Note: the PDK is modified. The flow below ran on IHP SG13G2 with a modified .lib file, in which the cells' delays, pin capacitances and power were randomly rescaled. The results are therefore not those of the original IHP SG13G2. The other PDK files (.lef, .gds, wire RC) are unchanged.

==> src/rtl/coe_buf_rd_ctrl_pkg.sv <==
// Shared definitions for the coefficient-buffer read controller: sample width,
// TU size encodings, FSM states and the TU word-count helper.
package coe_buf_rd_ctrl_pkg;

    localparam int PIXEL_WIDTH = 8;
    localparam int IDX_W       = 7;

    typedef enum logic [1:0] {
        TU_4X4   = 2'd0,
        TU_8X8   = 2'd1,
        TU_16X16 = 2'd2,
        TU_32X32 = 2'd3
    } tu_size_e;

    typedef enum logic [1:0] {
        ST_IDLE  = 2'd0,
        ST_READ  = 2'd1,
        ST_DRAIN = 2'd2,
        ST_DONE  = 2'd3
    } state_e;

    // Index of the final word of a TU (NxN samples, 8 samples per word, minus one).
    function automatic logic [IDX_W-1:0] tu_last_idx(input logic [1:0] tu_size);
        logic [IDX_W-1:0] idx;
        idx = '0;
        case (tu_size_e'(tu_size))
            TU_4X4:   idx = 7'd1;
            TU_8X8:   idx = 7'd7;
            TU_16X16: idx = 7'd31;
            TU_32X32: idx = 7'd127;
            default:  idx = 7'd1;
        endcase
        return idx;
    endfunction

endpackage

==> src/rtl/coe_buf_rd_fifo.sv <==
// Small synchronous skid FIFO sitting between the buffer read port and the
// downstream handshake; head word is presented combinationally on o_data.
module coe_buf_rd_fifo #(
    parameter int DEPTH = 2,
    parameter int WIDTH = 64,
    parameter int CNT_W = $clog2(DEPTH + 1)
) (
    input  logic             clk,
    input  logic             rst_n,
    input  logic             i_push,
    input  logic             i_pop,
    input  logic [WIDTH-1:0] i_data,
    output logic [WIDTH-1:0] o_data,
    output logic             o_full,
    output logic             o_empty,
    output logic [CNT_W-1:0] o_count
);

    localparam int PTR_W = (DEPTH > 1) ? $clog2(DEPTH) : 1;

    logic [WIDTH-1:0] r_mem [DEPTH];
    logic [PTR_W-1:0] r_wr_ptr;
    logic [PTR_W-1:0] r_rd_ptr;
    logic [CNT_W-1:0] r_count;
    logic             w_push;
    logic             w_pop;

    function automatic logic [PTR_W-1:0] ptr_next(input logic [PTR_W-1:0] p);
        return (p == PTR_W'(DEPTH - 1)) ? '0 : p + PTR_W'(1);
    endfunction

    assign o_full  = (r_count == CNT_W'(DEPTH));
    assign o_empty = (r_count == '0);
    assign o_count = r_count;
    assign o_data  = r_mem[r_rd_ptr];

    assign w_push = i_push && !o_full;
    assign w_pop  = i_pop && !o_empty;

    always_ff @(posedge clk or negedge rst_n) begin
        if (!rst_n) begin
            for (int i = 0; i < DEPTH; i++) begin
                r_mem[i] <= '0;
            end
            r_wr_ptr <= '0;
            r_rd_ptr <= '0;
            r_count  <= '0;
        end else begin
            if (w_push) begin
                r_mem[r_wr_ptr] <= i_data;
                r_wr_ptr        <= ptr_next(r_wr_ptr);
            end
            if (w_pop) begin
                r_rd_ptr <= ptr_next(r_rd_ptr);
            end
            case ({w_push, w_pop})
                2'b10:   r_count <= r_count + CNT_W'(1);
                2'b01:   r_count <= r_count - CNT_W'(1);
                default: r_count <= r_count;
            endcase
        end
    end

endmodule

==> src/rtl/coe_buf_rd_ctrl.sv <==
// Read-side controller for the 64x512 coefficient buffer: streams one TU over valid/ready.
// Optional coded-block-flag accumulation is built when COE_BUF_RD_CBF_EN is defined.
module coe_buf_rd_ctrl
    import coe_buf_rd_ctrl_pkg::*;
#(
    parameter int ADDR_W     = 9,
    parameter int DATA_W     = PIXEL_WIDTH * 8,
    parameter int FIFO_DEPTH = 2
) (
    input  logic              clk,
    input  logic              rst_n,
    input  logic              start_i,
    input  logic [1:0]        tu_size_i,
    input  logic [ADDR_W-1:0] base_addr_i,
    output logic              b_re_o,
    output logic [ADDR_W-1:0] b_addr_o,
    input  logic [DATA_W-1:0] b_data_i,
    output logic              coe_valid_o,
    input  logic              coe_ready_i,
    output logic [DATA_W-1:0] coe_data_o,
    output logic              coe_last_o,
    output logic              busy_o,
    output logic              done_o,
    output logic              cbf_o,
    output logic [1:0]        dbg_state_o
);

    localparam int CNT_W = $clog2(FIFO_DEPTH + 1);
    localparam int OCC_W = CNT_W + 1;

    state_e            r_state;
    state_e            w_next_state;
    logic [1:0]        r_tu_size;
    logic [ADDR_W-1:0] r_base;
    logic [IDX_W-1:0]  r_rd_cnt;
    logic [IDX_W-1:0]  r_out_cnt;
    logic              r_inflight;

    logic              w_start;
    logic              w_issue;
    logic              w_push;
    logic              w_pop;
    logic              w_fifo_full;
    logic              w_fifo_empty;
    logic [CNT_W-1:0]  w_fifo_count;
    logic [OCC_W-1:0]  w_occupancy;
    logic [IDX_W-1:0]  w_last_idx;
    logic              w_drain_done;

    // Handshake: a word moves when coe_valid_o & coe_ready_i; while valid & !ready the
    // FIFO head (data) and the output counter (last) cannot change, and valid only drops by a pop.
    assign w_last_idx  = tu_last_idx(r_tu_size);
    assign w_start     = start_i && (r_state == ST_IDLE);
    assign coe_valid_o = !w_fifo_empty;
    assign w_pop       = coe_valid_o && coe_ready_i;
    assign coe_last_o  = coe_valid_o && (r_out_cnt == w_last_idx);
    assign w_push      = r_inflight && !w_fifo_full;

    // A word leaving this cycle frees its slot, so a depth-2 FIFO sustains one word per cycle.
    assign w_occupancy = OCC_W'(w_fifo_count) + OCC_W'(r_inflight) - OCC_W'(w_pop);
    assign w_issue     = (r_state == ST_READ) && (w_occupancy < OCC_W'(FIFO_DEPTH));
    assign b_re_o      = w_issue;
    assign b_addr_o    = w_issue ? (r_base + ADDR_W'(r_rd_cnt)) : '0;

    assign w_drain_done = !r_inflight &&
                          (w_fifo_empty || ((w_fifo_count == CNT_W'(1)) && w_pop));

    always_comb begin
        w_next_state = r_state;
        busy_o       = 1'b0;
        done_o       = 1'b0;
        case (r_state)
            ST_IDLE: begin
                if (start_i) begin
                    w_next_state = ST_READ;
                end
            end
            ST_READ: begin
                busy_o = 1'b1;
                if (w_issue && (r_rd_cnt == w_last_idx)) begin
                    w_next_state = ST_DRAIN;
                end
            end
            ST_DRAIN: begin
                busy_o = 1'b1;
                if (w_drain_done) begin
                    w_next_state = ST_DONE;
                end
            end
            ST_DONE: begin
                done_o       = 1'b1;
                w_next_state = ST_IDLE;
            end
            default: w_next_state = ST_IDLE;
        endcase
    end

    assign dbg_state_o = r_state;

    always_ff @(posedge clk or negedge rst_n) begin
        if (!rst_n) begin
            r_state    <= ST_IDLE;
            r_tu_size  <= '0;
            r_base     <= '0;
            r_rd_cnt   <= '0;
            r_out_cnt  <= '0;
            r_inflight <= 1'b0;
        end else begin
            r_state    <= w_next_state;
            r_inflight <= w_issue;
            if (w_start) begin
                r_tu_size <= tu_size_i;
                r_base    <= base_addr_i;
                r_rd_cnt  <= '0;
                r_out_cnt <= '0;
            end else begin
                if (w_issue) begin
                    r_rd_cnt <= r_rd_cnt + IDX_W'(1);
                end
                if (w_pop) begin
                    r_out_cnt <= r_out_cnt + IDX_W'(1);
                end
            end
        end
    end

    coe_buf_rd_fifo #(
        .DEPTH (FIFO_DEPTH),
        .WIDTH (DATA_W),
        .CNT_W (CNT_W)
    ) u_fifo (
        .clk     (clk),
        .rst_n   (rst_n),
        .i_push  (w_push),
        .i_pop   (w_pop),
        .i_data  (b_data_i),
        .o_data  (coe_data_o),
        .o_full  (w_fifo_full),
        .o_empty (w_fifo_empty),
        .o_count (w_fifo_count)
    );

`ifdef COE_BUF_RD_CBF_EN
    logic r_cbf;

    always_ff @(posedge clk or negedge rst_n) begin
        if (!rst_n) begin
            r_cbf <= 1'b0;
        end else if (w_start) begin
            r_cbf <= 1'b0;
        end else if (w_pop && (|coe_data_o)) begin
            r_cbf <= 1'b1;
        end
    end

    assign cbf_o = done_o && r_cbf;
`else
    assign cbf_o = 1'b1;
`endif

endmodule

==> config.mk <==
export PLATFORM = ihp-sg13g2
export DESIGN_NAME = coe_buf_rd_ctrl
export DESIGN_NICKNAME = d
export VERILOG_FILES = /design/src/rtl/coe_buf_rd_ctrl_pkg.sv /design/src/rtl/coe_buf_rd_fifo.sv /design/src/rtl/coe_buf_rd_ctrl.sv
export SDC_FILE = /design/constraint.sdc
export NUM_CORES = 1
export LEC_CHECK = 0
export BUFFER_PORTS_ARGS = -buffer_cell sg13g2_buf_4
export CORE_ASPECT_RATIO = 1.5
export CORE_MARGIN = 20
export CORE_UTILIZATION = 56
export CTS_CLUSTER_DIAMETER = 100
export DETAILED_ROUTE_END_ITERATION = 10
export LIB_FILES = /design/modified/sg13g2_stdcell_typ_1p20V_25C.lib
export PLACE_DENSITY = 0.93
export SETUP_SLACK_MARGIN = 0.5
export SLEW_MARGIN = 20
export SYNTH_ARGS = -nofsm -noshare
export SYNTH_HDL_FRONTEND = slang
export SYNTH_SLANG_ARGS = --single-unit
==> constraint.sdc <==
create_clock -name clk -period 1.91 [get_ports clk]
set_clock_uncertainty 0.2 [all_clocks]
set_input_delay 0.2865 -clock clk [delete_from_list [all_inputs] [get_ports clk]]
set_output_delay 0.2865 -clock clk [all_outputs]
set_load 0.01 [all_outputs]
==> ihp-sg13g2_excerpts/config.mk <==
# Some lines of ihp-sg13g2/config.mk
# The design's config.mk overrides what is set with ?=.
export DONT_USE_CELLS += \
sg13g2_lgcp_1 \
sg13g2_sighold \
sg13g2_slgcp_1 \
sg13g2_dfrbp_2
export IO_PLACER_V ?= Metal2
export IO_PLACER_H ?= Metal3
export CORE_MARGIN ?= 17.5
export PLACE_DENSITY ?= 0.65
export MIN_ROUTING_LAYER    ?= Metal2
export MAX_ROUTING_LAYER    ?= Metal5
==> ihp-sg13g2_excerpts/tech.lef <==
# Some lines of ihp-sg13g2/lef/sg13g2_tech.lef
LAYER Metal1
  TYPE ROUTING ;
  DIRECTION HORIZONTAL ;
  PITCH 0.42 ;
  WIDTH 0.16 ;
END Metal1
LAYER Metal2
  TYPE ROUTING ;
  DIRECTION VERTICAL ;
  PITCH 0.48 ;
  WIDTH 0.20 ;
END Metal2
LAYER Metal3
  TYPE ROUTING ;
  DIRECTION HORIZONTAL ;
  PITCH 0.42 ;
  WIDTH 0.20 ;
END Metal3
LAYER Metal4
  TYPE ROUTING ;
  DIRECTION VERTICAL ;
  PITCH 0.48 ;
  WIDTH 0.20 ;
END Metal4
LAYER Metal5
  TYPE ROUTING ;
  DIRECTION HORIZONTAL ;
  PITCH 0.42 ;
  WIDTH 0.20 ;
END Metal5
# Some lines of ihp-sg13g2/lef/sg13g2_stdcell.lef
SITE CoreSite
  CLASS CORE ;
  SIZE 0.48 BY 3.78 ;
END CoreSite
==> ihp-sg13g2_excerpts/setRC.tcl <==
# Some lines of ihp-sg13g2/setRC.tcl
# kohm/um and pF/um, for estimates until the routed wires are extracted.
set_layer_rc -layer Metal2 -resistance 2.53519E-03 -capacitance 1.69121E-04
set_layer_rc -layer Metal3 -resistance 1.54329E-03 -capacitance 1.82832E-04
set_layer_rc -layer Metal4 -resistance 6.31424E-04 -capacitance 1.66454E-04
set_layer_rc -layer Metal5 -resistance 6.84051E-04 -capacitance 8.57431E-05
set_wire_rc -signal -resistance 2.07259E-03 -capacitance 1.73072E-04
set_wire_rc -clock -resistance 2.48603E-03 -capacitance 1.44812E-04
==> ihp-sg13g2_excerpts/modified/cells.lib <==
/* modified .lib: these are not the original PDK's values */
/* An excerpt, not the whole library; the values are the modified ones that the flow read. Cells:
   for some kinds of gate, the type with the most total area after synthesis of run 1. Some cells of
   the worst setup path after synthesis of run 1 are included. Some of that path's arcs have their
   delay table, with only the index points near the path's slews and loads. Of an arc's conditions,
   only those that set its delay on the path are kept. The other tables are samples, cut to their
   first index points. Other cells, attributes and tables are omitted. */
/* /design/modified/sg13g2_stdcell_typ_1p20V_25C.lib (modified) */
library (sg13g2_stdcell_typ_1p20V_25C) {
  delay_model : table_lookup;
  capacitive_load_unit (1,pf);
  leakage_power_unit : "1pW";
  time_unit : "1ns";
  voltage_unit : "1V";
  nom_voltage : 1.2;
  power_lut_template (POWER_7x7ds1) {
    variable_1 : input_transition_time;
    variable_2 : total_output_net_capacitance;
  }
  lu_table_template (TIMING_DELAY_7x7ds1) {
    variable_1 : input_net_transition;
    variable_2 : total_output_net_capacitance;
  }
  power_lut_template (passive_POWER_7x1ds1) {
    variable_1 : input_transition_time;
  }
  cell (sg13g2_a21o_1) {
    area : 12.7008;
    pin (X) {
      direction : "output";
      function : "((A1*A2)+B1)";
      timing () {
        related_pin : "A2";
        timing_sense : positive_unate;
        timing_type : combinational;
        when : "!B1";
        cell_rise (TIMING_DELAY_7x7ds1) {
          index_1 ("0.0186, 0.0966, 0.174, 0.3294");
          index_2 ("0.001, 0.0234, 0.039");
          values ( \
            "0.0762218, 0.13975, 0.179265", \
            "0.10612, 0.17003, 0.209542", \
            "0.127954, 0.192849, 0.232427", \
            "0.160893, 0.227561, 0.267134" \
          );
        }
      }
    }
    pin (A1) {
      direction : "input";
      capacitance : 0.00252735;
      rise_capacitance : 0.00252028;
      fall_capacitance : 0.00253443;
    }
    pin (A2) {
      direction : "input";
      capacitance : 0.00261083;
      rise_capacitance : 0.00265179;
      fall_capacitance : 0.00256985;
    }
    pin (B1) {
      direction : "input";
      capacitance : 0.00244742;
      rise_capacitance : 0.00250724;
      fall_capacitance : 0.0023876;
    }
  }
  cell (sg13g2_a21oi_1) {
    area : 9.072;
    cell_leakage_power : 153.399;
    pin (Y) {
      direction : "output";
      function : "!((A1*A2)+B1)";
    }
    pin (A1) {
      direction : "input";
      capacitance : 0.00280295;
      rise_capacitance : 0.00277691;
      fall_capacitance : 0.00282899;
    }
    pin (A2) {
      direction : "input";
      capacitance : 0.00283603;
      rise_capacitance : 0.00287911;
      fall_capacitance : 0.00279294;
    }
    pin (B1) {
      direction : "input";
      capacitance : 0.00267681;
      rise_capacitance : 0.00274238;
      fall_capacitance : 0.00261124;
    }
  }
  cell (sg13g2_and2_1) {
    area : 9.072;
    cell_leakage_power : 301.366;
    pin (X) {
      direction : "output";
      function : "(A*B)";
      timing () {
        related_pin : "A";
        timing_sense : positive_unate;
        timing_type : combinational;
        cell_rise (TIMING_DELAY_7x7ds1) {
          index_1 ("0.0186, 0.0966");
          index_2 ("0.001, 0.0234");
          values ( \
            "0.0868497, 0.176957", \
            "0.129018, 0.220401" \
          );
        }
      }
    }
    pin (A) {
      direction : "input";
      capacitance : 0.00249171;
      rise_capacitance : 0.00249348;
      fall_capacitance : 0.00248993;
    }
    pin (B) {
      direction : "input";
      capacitance : 0.0024854;
      rise_capacitance : 0.00253771;
      fall_capacitance : 0.00243309;
    }
  }
  cell (sg13g2_buf_2) {
    area : 9.072;
    cell_leakage_power : 257.794;
    pin (X) {
      direction : "output";
      function : "A";
    }
    pin (A) {
      direction : "input";
      capacitance : 0.00180729;
      rise_capacitance : 0.00183747;
      fall_capacitance : 0.00177711;
    }
  }
  cell (sg13g2_buf_8) {
    area : 23.5872;
    pin (X) {
      direction : "output";
      function : "A";
      timing () {
        related_pin : "A";
        timing_sense : positive_unate;
        timing_type : combinational;
        cell_rise (TIMING_DELAY_7x7ds1) {
          index_1 ("0.0186, 0.0966, 0.174");
          index_2 ("0.001, 0.1872");
          values ( \
            "0.0631336, 0.145443", \
            "0.105857, 0.189495", \
            "0.133652, 0.219509" \
          );
        }
      }
    }
    pin (A) {
      direction : "input";
      capacitance : 0.00591039;
      rise_capacitance : 0.00600911;
      fall_capacitance : 0.00581168;
    }
  }
  cell (sg13g2_dfrbpq_1) {
    area : 48.9888;
    cell_leakage_power : 893.403;
    pin (Q) {
      direction : "output";
      function : "IQ";
      timing () {
        related_pin : "CLK";
        timing_sense : non_unate;
        timing_type : rising_edge;
        cell_fall (TIMING_DELAY_7x7ds1) {
          index_1 ("0.0186, 0.0966, 0.174");
          index_2 ("0.001, 0.0234");
          values ( \
            "0.160456, 0.217483", \
            "0.19957, 0.256727", \
            "0.225864, 0.282991" \
          );
        }
      }
    }
    pin (CLK) {
      direction : "input";
      capacitance : 0.00243732;
      rise_capacitance : 0.00261303;
      fall_capacitance : 0.00223232;
      internal_power () {
        rise_power (passive_POWER_7x1ds1) {
          index_1 ("0.0186, 0.0966, 0.174");
          values ( \
            "0.0171225, 0.0165238, 0.0165647" \
          );
        }
      }
    }
    pin (D) {
      direction : "input";
      capacitance : 0.00124927;
      rise_capacitance : 0.00124039;
      fall_capacitance : 0.00125815;
    }
    pin (RESET_B) {
      direction : "input";
      capacitance : 0.00447626;
      rise_capacitance : 0.004485;
      fall_capacitance : 0.00446897;
    }
    ff (IQ,IQN) {
      clear : "RESET_B'";
      clocked_on : "CLK";
      next_state : "D";
    }
  }
  cell (sg13g2_inv_1) {
    area : 5.4432;
    cell_leakage_power : 85.0543;
    pin (Y) {
      direction : "output";
      function : "!(A)";
    }
    pin (A) {
      direction : "input";
      capacitance : 0.00217926;
      rise_capacitance : 0.00221859;
      fall_capacitance : 0.00213994;
    }
  }
  cell (sg13g2_inv_8) {
    area : 18.144;
    pin (Y) {
      direction : "output";
      function : "!(A)";
      timing () {
        related_pin : "A";
        timing_sense : negative_unate;
        timing_type : combinational;
        cell_rise (TIMING_DELAY_7x7ds1) {
          index_1 ("0.0966, 0.174");
          index_2 ("0.001, 0.1872");
          values ( \
            "0.0372615, 0.157499", \
            "0.0453881, 0.199222" \
          );
        }
      }
    }
    pin (A) {
      direction : "input";
      capacitance : 0.0170625;
      rise_capacitance : 0.0173676;
      fall_capacitance : 0.0167575;
    }
  }
  cell (sg13g2_mux2_1) {
    area : 18.144;
    cell_leakage_power : 352.265;
    pin (X) {
      direction : "output";
      function : "(!S*A0)+(S*A1)";
      timing () {
        related_pin : "A0";
        timing_sense : positive_unate;
        timing_type : combinational;
        cell_rise (TIMING_DELAY_7x7ds1) {
          index_1 ("0.0186, 0.0966");
          index_2 ("0.001, 0.0234, 0.039");
          values ( \
            "0.0723191, 0.136964, 0.177597", \
            "0.104828, 0.169777, 0.210499" \
          );
        }
      }
      internal_power () {
        related_pin : "S";
        rise_power (POWER_7x7ds1) {
          index_1 ("0.0186, 0.0966");
          index_2 ("0.001, 0.0234, 0.039");
          values ( \
            "0.00989368, 0.0103085, 0.0103385", \
            "0.00979412, 0.0101879, 0.0102516" \
          );
        }
      }
    }
    pin (A0) {
      direction : "input";
      capacitance : 0.00197419;
      rise_capacitance : 0.00200434;
      fall_capacitance : 0.00194404;
    }
    pin (A1) {
      direction : "input";
      capacitance : 0.00204807;
      rise_capacitance : 0.0020781;
      fall_capacitance : 0.00201805;
    }
    pin (S) {
      direction : "input";
      capacitance : 0.00358572;
      rise_capacitance : 0.00361858;
      fall_capacitance : 0.00355286;
    }
  }
  cell (sg13g2_nand2_1) {
    area : 7.2576;
    cell_leakage_power : 142.992;
    pin (Y) {
      direction : "output";
      function : "!(A*B)";
    }
    pin (A) {
      direction : "input";
      capacitance : 0.00274163;
      rise_capacitance : 0.00278126;
      fall_capacitance : 0.00270201;
    }
    pin (B) {
      direction : "input";
      capacitance : 0.00282921;
      rise_capacitance : 0.00294123;
      fall_capacitance : 0.00271719;
    }
  }
  cell (sg13g2_nand2_2) {
    area : 10.8864;
    pin (Y) {
      direction : "output";
      function : "!(A*B)";
      timing () {
        related_pin : "B";
        timing_sense : negative_unate;
        timing_type : combinational;
        cell_fall (TIMING_DELAY_7x7ds1) {
          index_1 ("0.0186, 0.0966");
          index_2 ("0.001, 0.0468, 0.078");
          values ( \
            "0.0372292, 0.147835, 0.221641", \
            "0.0636646, 0.18887, 0.263471" \
          );
        }
      }
    }
    pin (A) {
      direction : "input";
      capacitance : 0.00531204;
      rise_capacitance : 0.00540001;
      fall_capacitance : 0.00522408;
    }
    pin (B) {
      direction : "input";
      capacitance : 0.00542747;
      rise_capacitance : 0.00565469;
      fall_capacitance : 0.00520025;
    }
  }
  cell (sg13g2_nor2_1) {
    area : 7.2576;
    cell_leakage_power : 154.238;
    pin (Y) {
      direction : "output";
      function : "!(A+B)";
      timing () {
        related_pin : "A";
        timing_sense : negative_unate;
        timing_type : combinational;
        cell_rise (TIMING_DELAY_7x7ds1) {
          index_1 ("0.0186, 0.0966, 0.174");
          index_2 ("0.001, 0.0234, 0.039");
          values ( \
            "0.0406895, 0.167729, 0.254815", \
            "0.0636423, 0.197919, 0.285297", \
            "0.076114, 0.22426, 0.312753" \
          );
        }
      }
    }
    pin (A) {
      direction : "input";
      capacitance : 0.00237173;
      rise_capacitance : 0.0023495;
      fall_capacitance : 0.00239396;
    }
    pin (B) {
      direction : "input";
      capacitance : 0.00227687;
      rise_capacitance : 0.00233436;
      fall_capacitance : 0.00221937;
    }
  }
  cell (sg13g2_o21ai_1) {
    area : 9.072;
    cell_leakage_power : 188.694;
    pin (Y) {
      direction : "output";
      function : "!((A1+A2)*B1)";
      timing () {
        related_pin : "A1";
        timing_sense : negative_unate;
        timing_type : combinational;
        cell_rise (TIMING_DELAY_7x7ds1) {
          index_1 ("0.0186, 0.0966");
          index_2 ("0.001, 0.0234");
          values ( \
            "0.090236, 0.301896", \
            "0.12872, 0.345643" \
          );
        }
      }
    }
    pin (A1) {
      direction : "input";
      capacitance : 0.00313554;
      rise_capacitance : 0.00322169;
      fall_capacitance : 0.0030494;
    }
    pin (A2) {
      direction : "input";
      capacitance : 0.00310676;
      rise_capacitance : 0.00328061;
      fall_capacitance : 0.0029329;
    }
    pin (B1) {
      direction : "input";
      capacitance : 0.00298496;
      rise_capacitance : 0.00306865;
      fall_capacitance : 0.00290127;
    }
  }
  cell (sg13g2_or2_1) {
    area : 9.072;
    cell_leakage_power : 267.705;
    pin (X) {
      direction : "output";
      function : "(A+B)";
      timing () {
        related_pin : "A";
        timing_sense : positive_unate;
        timing_type : combinational;
        cell_rise (TIMING_DELAY_7x7ds1) {
          index_1 ("0.0186, 0.0966, 0.174");
          index_2 ("0.001, 0.0234");
          values ( \
            "0.0603124, 0.130905", \
            "0.100078, 0.17123", \
            "0.125722, 0.197804" \
          );
        }
      }
    }
    pin (A) {
      direction : "input";
      capacitance : 0.00219719;
      rise_capacitance : 0.00218878;
      fall_capacitance : 0.00220559;
    }
    pin (B) {
      direction : "input";
      capacitance : 0.00204444;
      rise_capacitance : 0.00209057;
      fall_capacitance : 0.00199829;
    }
  }
  cell (sg13g2_tiehi) {
    area : 7.2576;
    cell_leakage_power : 126.584;
    pin (L_HI) {
      direction : "output";
      function : "1";
    }
  }
  cell (sg13g2_xnor2_1) {
    area : 14.5152;
    cell_leakage_power : 260.988;
    pin (Y) {
      direction : "output";
      function : "!(A^B)";
      timing () {
        related_pin : "A";
        timing_sense : non_unate;
        timing_type : combinational;
        cell_rise (TIMING_DELAY_7x7ds1) {
          index_1 ("0.0186, 0.0966");
          index_2 ("0.001, 0.0234");
          values ( \
            "0.0446048, 0.15286", \
            "0.067189, 0.179238" \
          );
        }
      }
      internal_power () {
        related_pin : "B";
        rise_power (POWER_7x7ds1) {
          index_1 ("0.0186, 0.0966, 0.174");
          index_2 ("0.001, 0.0234");
          values ( \
            "0.0103411, 0.0102981", \
            "0.00990271, 0.0101077", \
            "0.00990996, 0.0101258" \
          );
        }
      }
    }
    pin (A) {
      direction : "input";
      capacitance : 0.00427256;
      rise_capacitance : 0.00429778;
      fall_capacitance : 0.00424734;
    }
    pin (B) {
      direction : "input";
      capacitance : 0.00386712;
      rise_capacitance : 0.0038833;
      fall_capacitance : 0.00385093;
    }
  }
}
# results with the modified .lib
# ---- Yosys cells after proc, flatten, opt, wreduce, memory -nomap -nowiden
# Cells that the tools add are included.
dict set report classes {
  addsub 9
  magnitude_cmp 4
  n_eq_ne 15
  n_mux 21
  bitwise 2
  n_reduce_logical 23
}
# operator count
set ops {}
lappend ops {{2-to-1 mux 64 bit} 4}
lappend ops {{bitwise mux 128 bit} 1}
lappend ops {{demux 64 bit (select 1 bit)} 1}
lappend ops {{2-to-1 mux 7 bit} 4}
lappend ops {{one-hot mux 7 bit (4 select lines)} 1}
lappend ops {{adder 7 x 1 -> 7 bit (second input constant)} 2}
lappend ops {{equality test 7 bit} 2}
lappend ops {{equality test 2 bit (second input constant)} 6}
lappend ops {{logical AND 1 bit} 11}
lappend ops {{adder 9 x 7 -> 9 bit} 1}
lappend ops {{2-to-1 mux 9 bit} 1}
lappend ops {{equality test 2 x 1 -> 1 bit (second input constant)} 4}
lappend ops {{one-hot mux 2 bit (4 select lines)} 1}
lappend ops {{zero test 2 bit} 3}
lappend ops {{2-to-1 mux 2 bit} 3}
lappend ops {{nonzero test 2 bit} 3}
lappend ops {{greater-or-equal comparator 2 bit (second input constant)} 2}
lappend ops {{2-to-1 mux 1 bit} 4}
lappend ops {{!= test 2 bit (second input constant)} 2}
lappend ops {{inverter 1 -> 2 bit} 2}
lappend ops {{one-hot mux 2 bit (2 select lines)} 1}
lappend ops {{adder 2 x 1 -> 3 bit} 1}
lappend ops {{zero test 1 bit} 3}
lappend ops {{less-than comparator 3 x 2 -> 1 bit (second input constant)} 1}
lappend ops {{other kinds (9)} 10}
dict set report word_totals {
  register_bits 160
  in_bits 79
  out_inout_bits 81
  word_cells 85
}

# ---- Depth between registers and ports, before layout
# Gate-level depths: netlist of run 1.
dict set report logic_depth {
  ltp_word 9
  ltp_mapped 8
  depth_no_buf 6
}

# ---- Modules after synthesis
# A second synthesis of run 1 with hierarchy kept.
dict set report unflattened {
  hier_cells 593
  hier_area_um2 14281.0
}
# mod n_inst cells_each area_per_inst_um2 seq_area_each_um2
set modules_own_cells {}
lappend modules_own_cells {coe_buf_rd_fifo 1 371 10826.5 6466.5}
lappend modules_own_cells {coe_buf_rd_ctrl 1 222 3454.5 1371.7}

# ---- Worst setup path before layout of run 1
# OpenSTA, ideal clock, no wires.
dict set report synth_path {
  kind {register to output}
  start {reg u_fifo.r_count[0], in the netlist u_fifo.o_count[0]}
  end {out b_addr_o[6]}
  arrival_time_ns 1.017
  slack_ns 0.407
  path_stages_with_launch 9
  n_path_buf 2
  cell_sequence {dfrbpq_1 buf_16 o21ai_1 a21o_1 buf_8 nand2_2 inv_8 and2_1 mux2_1}
}
dict set report synth_via {
  elab_chain_cells 7
  elab_cells_between_ends 8
  cone_classes {add/sub (2); order compare (1); mux (1); reduce/logical (4)}
}
# element line
set synth_lines {}
lappend synth_lines {{start: declaration} coe_buf_rd_fifo.sv:24} ;# logic [CNT_W-1:0] r_count;
lappend synth_lines {{start signal: assignment} coe_buf_rd_fifo.sv:57} ;# 2'b10: r_count <= r_count + CNT_W'(1);
lappend synth_lines {{start signal: assignment} coe_buf_rd_fifo.sv:58} ;# 2'b01: r_count <= r_count - CNT_W'(1);
lappend synth_lines {{start signal: assignment} coe_buf_rd_fifo.sv:59} ;# default: r_count <= r_count;
lappend synth_lines {{parallel branches: the longest is 3 deep, another holds adder 2 x 1 -> 3 bit} --}
lappend synth_lines {{subtractor 3 x 1 -> 3 bit *} coe_buf_rd_ctrl.sv:60} ;# assign w_occupancy = OCC_W'(w_fifo_count) + OCC_W'(r_inflight) - OCC_W'(w_pop);
lappend synth_lines {{less-than comparator 3 x 2 -> 1 bit *} coe_buf_rd_ctrl.sv:61} ;# assign w_issue = (r_state == ST_READ) && (w_occupancy < OCC_W'(FIFO_DEPTH));
lappend synth_lines {{logical AND 1 bit *} coe_buf_rd_ctrl.sv:61}
lappend synth_lines {{named net b_re_o} coe_buf_rd_ctrl.sv:15} ;# output logic b_re_o,
lappend synth_lines {{2-to-1 mux 9 bit *} coe_buf_rd_ctrl.sv:63} ;# assign b_addr_o = w_issue ? (r_base + ADDR_W'(r_rd_cnt)) : '0;
lappend synth_lines {{end: declaration} coe_buf_rd_ctrl.sv:16} ;# output logic [ADDR_W-1:0] b_addr_o,
# Mark *: on every way through the listed nets, which the timed path passes.

# ---- Worst setup path in the final report of run 1
dict set report layout_path {
  start {reg r_base[1]}
  end {out b_addr_o[7]}
}
dict set report layout_via {
  elab_chain_cells 2
}
# element line
set layout_lines {}
lappend layout_lines {{start: declaration} coe_buf_rd_ctrl.sv:34} ;# logic [ADDR_W-1:0] r_base;
lappend layout_lines {{start signal: assignment} coe_buf_rd_ctrl.sv:113} ;# r_base <= base_addr_i;
lappend layout_lines {{adder 9 x 7 -> 9 bit} coe_buf_rd_ctrl.sv:63}
lappend layout_lines {{2-to-1 mux 9 bit} coe_buf_rd_ctrl.sv:63}
# No other way between the ends.

# ---- Cells and area after synthesis of run 1, for the excerpt's cell types
# lib_cell count total_area_um2
set synth_cells_by_type {}
lappend synth_cells_by_type {dfrbpq_1 160 7838.2}
lappend synth_cells_by_type {mux2_1 204 3701.4}
lappend synth_cells_by_type {xnor2_1 18 261.3}
lappend synth_cells_by_type {nor2_1 31 225.0}
lappend synth_cells_by_type {buf_2 21 190.5}
lappend synth_cells_by_type {o21ai_1 20 181.4}
lappend synth_cells_by_type {buf_8 5 117.9}
lappend synth_cells_by_type {a21oi_1 12 108.9}
lappend synth_cells_by_type {nand2_1 14 101.6}
lappend synth_cells_by_type {and2_1 7 63.5}
lappend synth_cells_by_type {or2_1 6 54.4}
lappend synth_cells_by_type {a21o_1 3 38.1}
lappend synth_cells_by_type {inv_1 7 38.1}
lappend synth_cells_by_type {inv_8 1 18.1}
lappend synth_cells_by_type {nand2_2 1 10.9}
lappend synth_cells_by_type {tiehi 1 7.3}
lappend synth_cells_by_type {{types not in the excerpt (15)} 80 868.9}
lappend synth_cells_by_type {total 591 13825.5}

# ---- Cell delays on the worst setup path before layout of run 1
# OpenSTA, ideal clock, no wires.
dict set report synth_path_start {
  kind {register to output}
  launch_clock_arrival_ns 0.0000
}
# lib_cell pins edges in_slew_ns output_load_pF arc_delay_ns
set synth_arcs {}
lappend synth_arcs {dfrbpq_1 CLK->Q rise->fall 0.0000 0.0116 0.1780}
lappend synth_arcs {buf_16 A->X fall->fall 0.0466 0.0263 0.0915}
lappend synth_arcs {o21ai_1 A1->Y fall->rise 0.0247 0.0055 0.1362}
lappend synth_arcs {a21o_1 A2->X rise->rise 0.1235 0.0060 0.1281}
lappend synth_arcs {buf_8 A->X rise->rise 0.0372 0.0175 0.0807}
lappend synth_arcs {nand2_2 B->Y rise->fall 0.0262 0.0383 0.1310}
lappend synth_arcs {inv_8 A->Y fall->rise 0.1362 0.0263 0.0601}
lappend synth_arcs {and2_1 A->X rise->rise 0.0496 0.0020 0.1076}
lappend synth_arcs {mux2_1 A0->X rise->rise 0.0310 0.0100 0.1035}
dict set report synth_capture {
  arrival_time_ns 1.0166
  required_ns 1.4235
  slack_ns 0.4069
}

# results with the modified .lib
==> results of run 1 <==
## path summary, 6_finish.rpt
kind | from | end | slack, ps | cells past startpoint
setup reg to reg | r_rd_cnt[4]$_DFFE_PN0P_ | dbg_state_o[1]$_DFFE_PN0P_ | 380 | 7
hold reg to reg | u_fifo.r_mem[79]$_DFFE_PN0P_ | u_fifo.r_mem[79]$_DFFE_PN0P_ | 110 | 1
min in group asynchronous | rst_n | u_fifo.r_mem[6]$_DFFE_PN0P_ | 200 | 2
max in group asynchronous | rst_n | u_fifo.r_mem[36]$_DFFE_PN0P_ | 830 | 4
setup / recovery | r_base[1]$_DFFE_PN0P_ | b_addr_o[7] | -180 | 7
hold / removal | start_i | dbg_state_o[0]$_DFFE_PN0P_ | 70 | 4
## metrics by stage
stage	hold slack, ps	util	worst slack, ps	cell area [µm²]
CTS	19.43	0.8658	-19.16	20890
detailed placement	79.24	0.6708	251.3	16190
floorplan	59.74	-	420.7	13830
finish	73.99	0.9150	-182.8	22080
global placement	75.77	0.6708	303.1	16190
global route	60.04	0.9150	-231.7	22080
## worst max-delay path, cell delays in order (launching register included)
cell and delay [ps]:
dfrbpq_2 210, a22oi_1 100, buf_1 100, or2_1 130
a221oi_1 210, nand4_1 200, nand4_1 130, buf_4 140
## power breakdown
| group | internal, µW | switching (µW) |
|---|---|---|
| logic | 7540 | 2920 |
| clock network | 3250 | 1070 |
| registers | 10500 | 736 |
## flip-flops by register name, summed over array words and instances (netlist names)
| signal | cells |
|---|---|
| dbg_state_o | 2 |
| r_base | 9 |
| r_inflight | 1 |
| r_out_cnt | 7 |
| r_rd_cnt | 7 |
| r_tu_size | 2 |
| u_fifo.o_count | 2 |
| u_fifo.r_mem | 128 |
| u_fifo.r_rd_ptr | 1 |
| u_fifo.r_wr_ptr | 1 |
## synthesized netlist by cell type (7+ instances only)
library cell	n
nor2_1	31
xnor2_1	18
nor2b_1	7
dfrbpq_1	160
o21ai_1	20
and2_1	7
inv_1	7
xor2_1	8
nand4_1	9
mux2_1	204
nand2_1	14
buf_2	21
buf_1	19
nand3_1	10
a21oi_1	12
## final cells by class
cell class	count	share of cell area
clock buffer	50	0.06845
sequential	160	0.3567
inverter	8	0.002712
multi-input combinational	374	0.2479
timing repair buffer	381	0.3239
tie	1	0.0003287
## layer usage
layer   global-route usage  wire length (µm)
Metal2              0.3603             24060
Metal4            0.009015              3632
Metal3              0.1560             15120
Metal5                   0                 1
## timing repair
item,4_1_cts,5_1_grt
resized for setup,213,93
hold buffers,77,0
gates cloned,0,0
setup buffers,37,26
endpoints found under the hold margin,140,0
pin swaps,21,19
setup endpoints to repair,193,212
## kinds of logic (layout without fill, tap and decap cells)
logic type,Yosys count,in the layout,synth area share
AND/OR/NAND/NOR,102,102,0.06404
buffers and inverters,56,439,0.04396
XOR/XNOR,26,26,0.02730
flip-flops,160,160,0.5669
AO/OA/AOI/OAI,42,42,0.02951
other,1,1,0.0005249
multiplexers,204,204,0.2677
==> impl_metrics.py, run 1 <==
metrics = {
    "run": {
        "max_cap_viol_count": 0,
    },
    "yosys": {
        "synth_ff_type": "dfrbpq_1",
        "yosys.area.top_type": "dfrbpq_1",
        "synth_seq_cells": 160,
        "syn_inst": 591,
        "ys_types": 31,
        "avgSynthCellArea_um2": 23.39,
        "ys.warnings.count": 1,
        "ys_seq_area_frac": 0.5669,
        "yosys.area.top_type_share": 0.5669,
        "synth_nets": 670,
        "synthTopCellsByArea": "dfrbpq_1 57%, mux2_1 27%, xnor2_1 1.9%",
        "synth_area_um2": 13830,
    },
    "finish": {
        "fill_cells": 437,
        "antenna_cells": 0,
        "stdcell_count": 974,
        "final_cell_mix": "201 x mux2_1, 139 x dfrbpq_1, 123 x buf_8",
        "multi_input_comb_area_um2": 5474,
        "layout_commonest_cell": "mux2_1",
        "fin_nets": 1054,
        "drive_above_1_share": 0.3388,
        "seq_area_um2": 7876,
        "area_growth_pct": 59.71,
    },
    "detailed_routing": {
        "totalWireLength_um": 42820,
        "drtPass1Iterations": 5,
        "avgRoutedWirePerCell_um": 43.96,
        "num_vias": 6934,
        "post_drt_via_cell_ratio": 7.119,
        "drtIter0Drc": 637,
        "drc": 0,
        "drtAntennaViolNets": 0,
    },
    "die": {
        "nWellTaps": 0,
        "core_area_um2": 24130,
        "dieArea_um2": 39120,
        "die_y_um": 232.4,
        "start_util": 0.5729,
        "rows": 50,
        "die_w_um": 168.3,
        "io_pins": 160,
    },
    "cts": {
        "cts_root_buffer": "buf_8",
        "clock_sinks": 160,
        "path_clk_slew_ps": 30,
        "htreeDepth": 5,
        "cts_tree": "done",
        "clock_path_buffers": 3,
        "cts_buffers": 49,
        "insertion_delay_ps": 370,
    },
    "critical_path": {
        "crit_arrival_ps": 1610,
        "crit_fanout": 4,
        "required_ps": 1420,
        "startpoint_type": "flop",
        "worstSetupPathType": "reg -> out",
        "end_kind": "primary output",
    },
    "outcome": {
        "violations": "fanout limit, setup timing",
        "status": "complete, but fails checks",
    },
    "global_route": {
        "antenna_found_initial": 0,
        "first_global_vias": 6621,
        "grt_max_degree": 17,
        "overflow": 0,
        "grt_first_pass_wirelength_um": 53960,
        "grt_use_total": 0.1249,
    },
    "sta": {
        "drv_slew": 0,
        "period_share": 1.096,
        "drv_fanout": 1,
        "setup_viol": 9,
        "finalCriticalPeriod_ps": 2093,
        "rsz0062_at_grt": "true",
        "fmax_ghz": 0.4778,
        "setup_tns_ps": -710.8,
        "finalHoldViolations": 0,
        "setup_ws_ps": -182.8,
        "slew_headroom": 0.8918,
        "worst_pin_slew_ps": 271.3,
    },
    "min_path": {
        "hp-class": "in -> reg",
    },
    "power_and_ir_drop": {
        "p_per_area_nw_per_um2": 1178,
        "p_leak_uw": 0.7510,
        "max-vdd-ir-drop_mv": 10.29,
        "p_total_uw": 26020,
    },
    "placement": {
        "gp_congestion": 0.5859,
        "placed_cells": 784,
        "dp_hpwl_um": 21840,
        "numPortBuffers": 158,
    },
}
(Power assumes the default switching activity.)
==> run 2, diff against run 1 <==
--- a/config.mk
+++ b/config.mk
@@ -6,7 +6,7 @@
 export NUM_CORES = 1
 export LEC_CHECK = 0
 export BUFFER_PORTS_ARGS = -buffer_cell sg13g2_buf_4
-export CORE_ASPECT_RATIO = 1.5
+export CORE_ASPECT_RATIO = 1.4
 export CORE_MARGIN = 20
 export CORE_UTILIZATION = 56
 export CTS_CLUSTER_DIAMETER = 100
# results with the modified .lib
==> run 2 against run 1 <==
Effect of this change: the run still ends with fanout limit, setup timing unresolved; total power fell by 4.4%; utilization fell by 3.4 points; global-route usage decreased by 0.53 points; sequential cell count is the same; sequential share of layout area is 1.5 points higher; wire length shrank 8.7%; combinational power is 11% lower; fmax rose by 2.4%; sequential power about the same; worst setup slack improved by 49 ps; cell count up 0.31%; non-clock buffer count increased by 3; highest routed layer unchanged.
==> impl_metrics.py, run 2 (same netlist as run 1, synthesis figures left out) <==
metrics = {
    "cts": {
        "clock_path_buffers": 3,
        "insertion_delay_ps": 370,
        "cts_buffers": 49,
        "clock_sinks": 160,
        "cts_tree": "done",
        "cts_root_buffer": "buf_8",
        "path_clk_slew_ps": 30,
        "htreeDepth": 5,
    },
    "sta": {
        "worst_pin_slew_ps": 288.1,
        "period_share": 1.070,
        "drv_slew": 0,
        "slew_headroom": 0.8851,
        "fmax_ghz": 0.4893,
        "drv_fanout": 1,
        "finalHoldViolations": 0,
        "setup_viol": 9,
        "rsz0062_at_grt": "true",
        "setup_ws_ps": -133.8,
        "finalCriticalPeriod_ps": 2044,
    },
    "outcome": {
        "status": "complete, but fails checks",
        "violations": "fanout limit, setup timing",
    },
    "global_route": {
        "grt_max_degree": 17,
        "antenna_found_initial": 0,
        "grt_first_pass_wirelength_um": 51680,
        "overflow": 0,
        "grt_use_total": 0.1196,
        "first_global_vias": 6447,
    },
    "critical_path": {
        "end_kind": "primary output",
        "startpoint_type": "flop",
        "crit_arrival_ps": 1560,
        "required_ps": 1420,
        "worstSetupPathType": "reg -> out",
        "crit_fanout": 7,
    },
    "die": {
        "core_area_um2": 24040,
        "rows": 48,
        "io_pins": 160,
        "start_util": 0.5752,
        "die_y_um": 225.9,
        "die_w_um": 172.8,
        "nWellTaps": 0,
        "dieArea_um2": 39040,
    },
    "finish": {
        "antenna_cells": 0,
        "largest_reg_flops": 128,
        "regMostFlops": "u_fifo.r_mem",
        "top_regs": "u_fifo.r_mem: 128 flops, r_base: 9 flops",
        "fin_nets": 1057,
        "final_cell_mix": "200 x mux2_1, 139 x dfrbpq_1, 127 x buf_8",
        "final_cell_area_um2": 21180,
        "layout_commonest_cell": "mux2_1",
        "drive_above_1_share": 0.3224,
        "area_growth_pct": 53.23,
    },
    "power_and_ir_drop": {
        "max-vdd-ir-drop_mv": 30.63,
        "p_per_area_nw_per_um2": 1174,
        "p_leak_uw": 0.7926,
    },
    "detailed_routing": {
        "drtPass1Iterations": 5,
        "totalWireLength_um": 39080,
        "avgRoutedWirePerCell_um": 40.00,
        "drtIter0Drc": 427,
        "drtAntennaViolNets": 0,
        "post_drt_via_cell_ratio": 6.834,
        "drc": 0,
        "num_vias": 6677,
    },
    "run": {
        "max_cap_viol_count": 0,
    },
    "placement": {
        "numPortBuffers": 158,
        "placed_cell_area_um2": 16150,
        "place_ws_ps": 266.3,
        "dp_hpwl_um": 21650,
        "gp_congestion": 0.5500,
    },
    "min_path": {
        "hp-class": "in -> reg",
    },
}
run 2: cell count changes in the layout (fill, tap and decap cells not counted), moves of 2 or more:
cell / delta
buf_2: +5
buf_1: +16
inv_2: -2
buf_16: -27
buf_8: +4
buf_4: +5
run 2: cell type report:
type                       count  area, µm²
inverter                       8      61.69
clock buffer                  50       1511
tie                            1      7.258
multi-input combinational    374       5472
sequential                   160       7876
fill                         554       2852
timing repair buffer         384       6256
run 2: what timing repair did:
item	4_1_cts	5_1_grt
gates resized for setup	108	122
cloned	0	0
setup endpoints to repair	180	195
setup buffers	41	32
pin swaps	19	29
hold buffers	77	0
hold endpoints to repair	142	0
run 2: metal layers:
metal / share of wire / up-vias / GRT usage / routed length (µm)
Metal3: 0.33 / 356 / 0.1448 / 12880
Metal2: 0.60 / 3323 / 0.3425 / 23570
Metal4: 0.067 / 7 / 0.01171 / 2622
Metal5: 0.00033 / - / 0 / 13
Metal1: - / 2991 / - / -
run 2: report_power, final:
part / internal [µW] / switching [µW] / total (µW)
clock: 3250 / 1030 / 4280
combinational: 6700 / 2690 / 9390
sequential: 10500 / 694 / 11200
run 2: worst max-delay path, stage by stage, from the launching register on:
cell	delay [ps]
dfrbpq_2	200
buf_8	100
a21oi_1	140
a21o_2	140
nand2_2	120
buf_1	150
nor2_1	100
mux2_1	120
buf_4	110
run 2: final timing paths:
path | startpoint | endpoint | slack [ps] | cells past startpoint
setup / recovery | u_fifo.o_count[0]$_DFFE_PN0P_ | b_addr_o[8] | -130 | 8
max in group asynchronous | rst_n | u_fifo.r_mem[67]$_DFFE_PN0P_ | 690 | 4
hold / removal | coe_ready_i | r_out_cnt[3]$_DFFE_PN0P_ | 50 | 4
setup reg to reg | u_fifo.o_count[0]$_DFFE_PN0P_ | r_rd_cnt[5]$_DFFE_PN0P_ | 10 | 15
hold reg to reg | u_fifo.r_mem[0]$_DFFE_PN0P_ | u_fifo.r_mem[0]$_DFFE_PN0P_ | 110 | 1
min in group asynchronous | rst_n | r_base[8]$_DFFE_PN0P_ | 90 | 2
run 2: metrics by stage:
| stage | instances | total power [µW] | hold WS (ps) | TNS [ps] | util |
|---|---|---|---|---|---|
| detailed placement | 777 | 17000 | 82.41 | 0 | 0.6718 |
| finish | 977 | 24880 | 49.54 | -503.0 | 0.8813 |
| global route | 977 | 25490 | 30.50 | -1323 | 0.8813 |
| global placement | 777 | 16780 | 71.34 | 0 | 0.6718 |
| CTS | 945 | 22520 | 7.227 | 0 | 0.8309 |
| floorplan | 591 | 14460 | 59.74 | 0 | - |
==> run 3, diff against run 2 <==
--- a/config.mk
+++ b/config.mk
@@ -13,6 +13,7 @@
 export DETAILED_ROUTE_END_ITERATION = 10
 export LIB_FILES = /design/modified/sg13g2_stdcell_typ_1p20V_25C.lib
 export PLACE_DENSITY = 0.93
+export REMOVE_ABC_BUFFERS = 1
 export SETUP_SLACK_MARGIN = 0.5
 export SLEW_MARGIN = 20
 export SYNTH_ARGS = -nofsm -noshare
# results with the modified .lib
==> run 3 against run 2 <==
Effect of this change: worst hold slack got worse by 18 ps; largest power group unchanged; die area unchanged; first-iteration DRC count increased by 81%; sequential share of layout area increased by 0.53 points; fmax decreased by 0.81%; the flow still finishes with violations (fanout limit, setup timing); sequential cell count unchanged; clock-buffer cell count decreased by 1.
==> impl_metrics.py, run 3 (same netlist as run 1, synthesis figures left out) <==
metrics = {
    "finish": {
        "largest_reg_flops": 128,
        "multi_input_comb_area_um2": 5460,
        "fin_nets": 1030,
        "area_growth_pct": 51.08,
        "top_regs": "u_fifo.r_mem: 128 flops, r_base: 9 flops",
        "final_cell_area_um2": 20890,
        "layout_commonest_cell": "mux2_1",
        "regMostFlops": "u_fifo.r_mem",
        "seq_area_um2": 7876,
        "antenna_cells": 0,
        "drive_above_1_share": 0.3288,
        "final_cell_mix": "199 x mux2_1, 139 x dfrbpq_1, 125 x buf_8",
        "fill_cells": 497,
    },
    "detailed_routing": {
        "drtAntennaViolNets": 0,
        "avgRoutedWirePerCell_um": 46.12,
        "num_vias": 6933,
        "route.metal3.wl_um": 15670,
        "totalWireLength_um": 43770,
        "wl_metal2_um": 23300,
        "post_drt_via_cell_ratio": 7.306,
        "wl_metal4_um": 4762,
        "drtIter0Drc": 771,
        "drtPass1Iterations": 4,
        "drc": 0,
    },
    "critical_path": {
        "critical-path-top-cell-by-count": "nand4_1",
        "required_ps": 1420,
        "startpoint_type": "flop",
        "r2r_setup_slack_ps": 440,
        "cp_cell_sequence": "nor2_2 -> or2_1 -> a221oi_1 -> buf_2 -> nand4_1 -> nand4_1 -> buf_4",
        "end_kind": "primary output",
        "worstSetupPathType": "reg -> out",
        "crit_family": "simple AND/OR/NAND/NOR gates",
        "crit_arrival_ps": 1570,
        "worst_path_largest_cell_delay_ps": 220,
        "cpMaxStageDelayCell": "dfrbpq_2",
        "crit_fanout": 4,
        "path_buf_inv": 2,
    },
    "outcome": {
        "violations": "fanout limit, setup timing",
        "status": "complete, but fails checks",
    },
    "global_route": {
        "grt_first_pass_wirelength_um": 56670,
        "first_global_vias": 6698,
        "grt_use_total": 0.1340,
        "overflow": 0,
        "grt_max_degree": 17,
        "antenna_found_initial": 0,
    },
    "cts": {
        "cts_root_buffer": "buf_8",
        "path_clk_slew_ps": 30,
        "cts_buffers": 49,
        "htreeDepth": 5,
        "cts_tree": "done",
        "clock_sinks": 160,
        "insertion_delay_ps": 370,
        "clock_path_buffers": 3,
    },
    "die": {
        "nWellTaps": 0,
        "dieArea_um2": 39040,
        "die_y_um": 225.9,
        "rows": 48,
        "start_util": 0.5752,
        "die_w_um": 172.8,
        "core_area_um2": 24040,
        "io_pins": 160,
    },
    "power_and_ir_drop": {
        "p_per_area_nw_per_um2": 1200,
        "max-vdd-ir-drop_mv": 12.95,
        "p_leak_uw": 0.8594,
    },
    "run": {
        "max_cap_viol_count": 0,
    },
    "placement": {
        "place_ws_ps": 254.7,
        "gp_congestion": 0.5510,
        "placed_cell_area_um2": 16120,
        "dp_hpwl_um": 21610,
        "numPortBuffers": 158,
    },
    "sta": {
        "setup_ws_ps": -150.4,
        "period_share": 1.079,
        "rsz0062_at_grt": "true",
        "drv_fanout": 1,
        "finalHoldViolations": 0,
        "worst_pin_slew_ps": 341.2,
        "fmax_ghz": 0.4853,
        "drv_slew": 0,
        "setup_viol": 3,
        "finalCriticalPeriod_ps": 2060,
        "slew_headroom": 0.8639,
    },
    "min_path": {
        "hp-class": "in -> reg",
    },
}
run 3: path summary, 6_finish.rpt:
kind                                               startpoint  depth (start not counted)                             to
worst min register to register   u_fifo.r_mem[69]$_DFFE_PN0P_                          1   u_fifo.r_mem[69]$_DFFE_PN0P_
min in group asynchronous                               rst_n                          2   u_fifo.r_mem[98]$_DFFE_PN0P_
worst min-delay path                                  start_i                          4     dbg_state_o[0]$_DFFE_PN0P_
max in group asynchronous                               rst_n                          4  u_fifo.r_mem[111]$_DFFE_PN0P_
worst max register to register  u_fifo.o_count[0]$_DFFE_PN0P_                          6        r_rd_cnt[3]$_DFFE_PN0P_
worst max-delay path                    r_base[2]$_DFFE_PN0P_                          7                    b_addr_o[7]
run 3: stage by stage:
stage	std cells	utilization	setup TNS (ps)	total power, µW	hold WS [ps]
6_report	949	0.8690	-307.9	25060	31.97
2_1_floorplan	543	-	-80800	14460	59.92
3_3_place_gp	776	0.6707	0	16740	77.10
3_5_place_dp	776	0.6707	0	16970	82.64
5_1_grt	949	0.8690	-562.8	25600	43.73
4_1_cts	939	0.8511	-13.26	23760	8.853
run 3: power breakdown:
part           switching (µW)  total [µW]  internal, µW
clock network            1110        4350          3250
registers                 783       11300         10500
logic                    2870        9410          6550
total                    4760       25100         20300
run 3: worst reg2reg max path: stages (launching register included):
cell and delay [ps]:
dfrbpq_2 210, o21ai_1 190, a21o_2 160, buf_8 90, buf_16 70, nand4_1 180, o21ai_1 220
run 3: timing repair:
item | 4_1_cts | 5_1_grt
endpoints found under the hold margin | 141 | 0
gates resized for setup | 181 | 55
setup endpoints to repair | 205 | 193
pin swaps | 25 | 19
setup buffers | 37 | 10
hold buffers | 77 | 0
run 3: per-layer routing:
| metal | part of all wire | global-route usage | vias up |
|---|---|---|---|
| Metal1 | - | - | 2934 |
| Metal3 | 0.36 | 0.1697 | 540 |
| Metal5 | 0.00066 | 0 | - |
| Metal4 | 0.11 | 0.01353 | 2 |
| Metal2 | 0.53 | 0.3742 | 3457 |
run 3: cell type report:
| cell class | count | share of cell area |
|---|---|---|
| tie cells | 1 | 0.0003475 |
| repair buffers | 357 | 0.2861 |
| multi-input cells | 374 | 0.2614 |
| inverters | 8 | 0.003040 |
| flip-flops and latches | 160 | 0.3771 |
| clock buffers | 49 | 0.07201 |
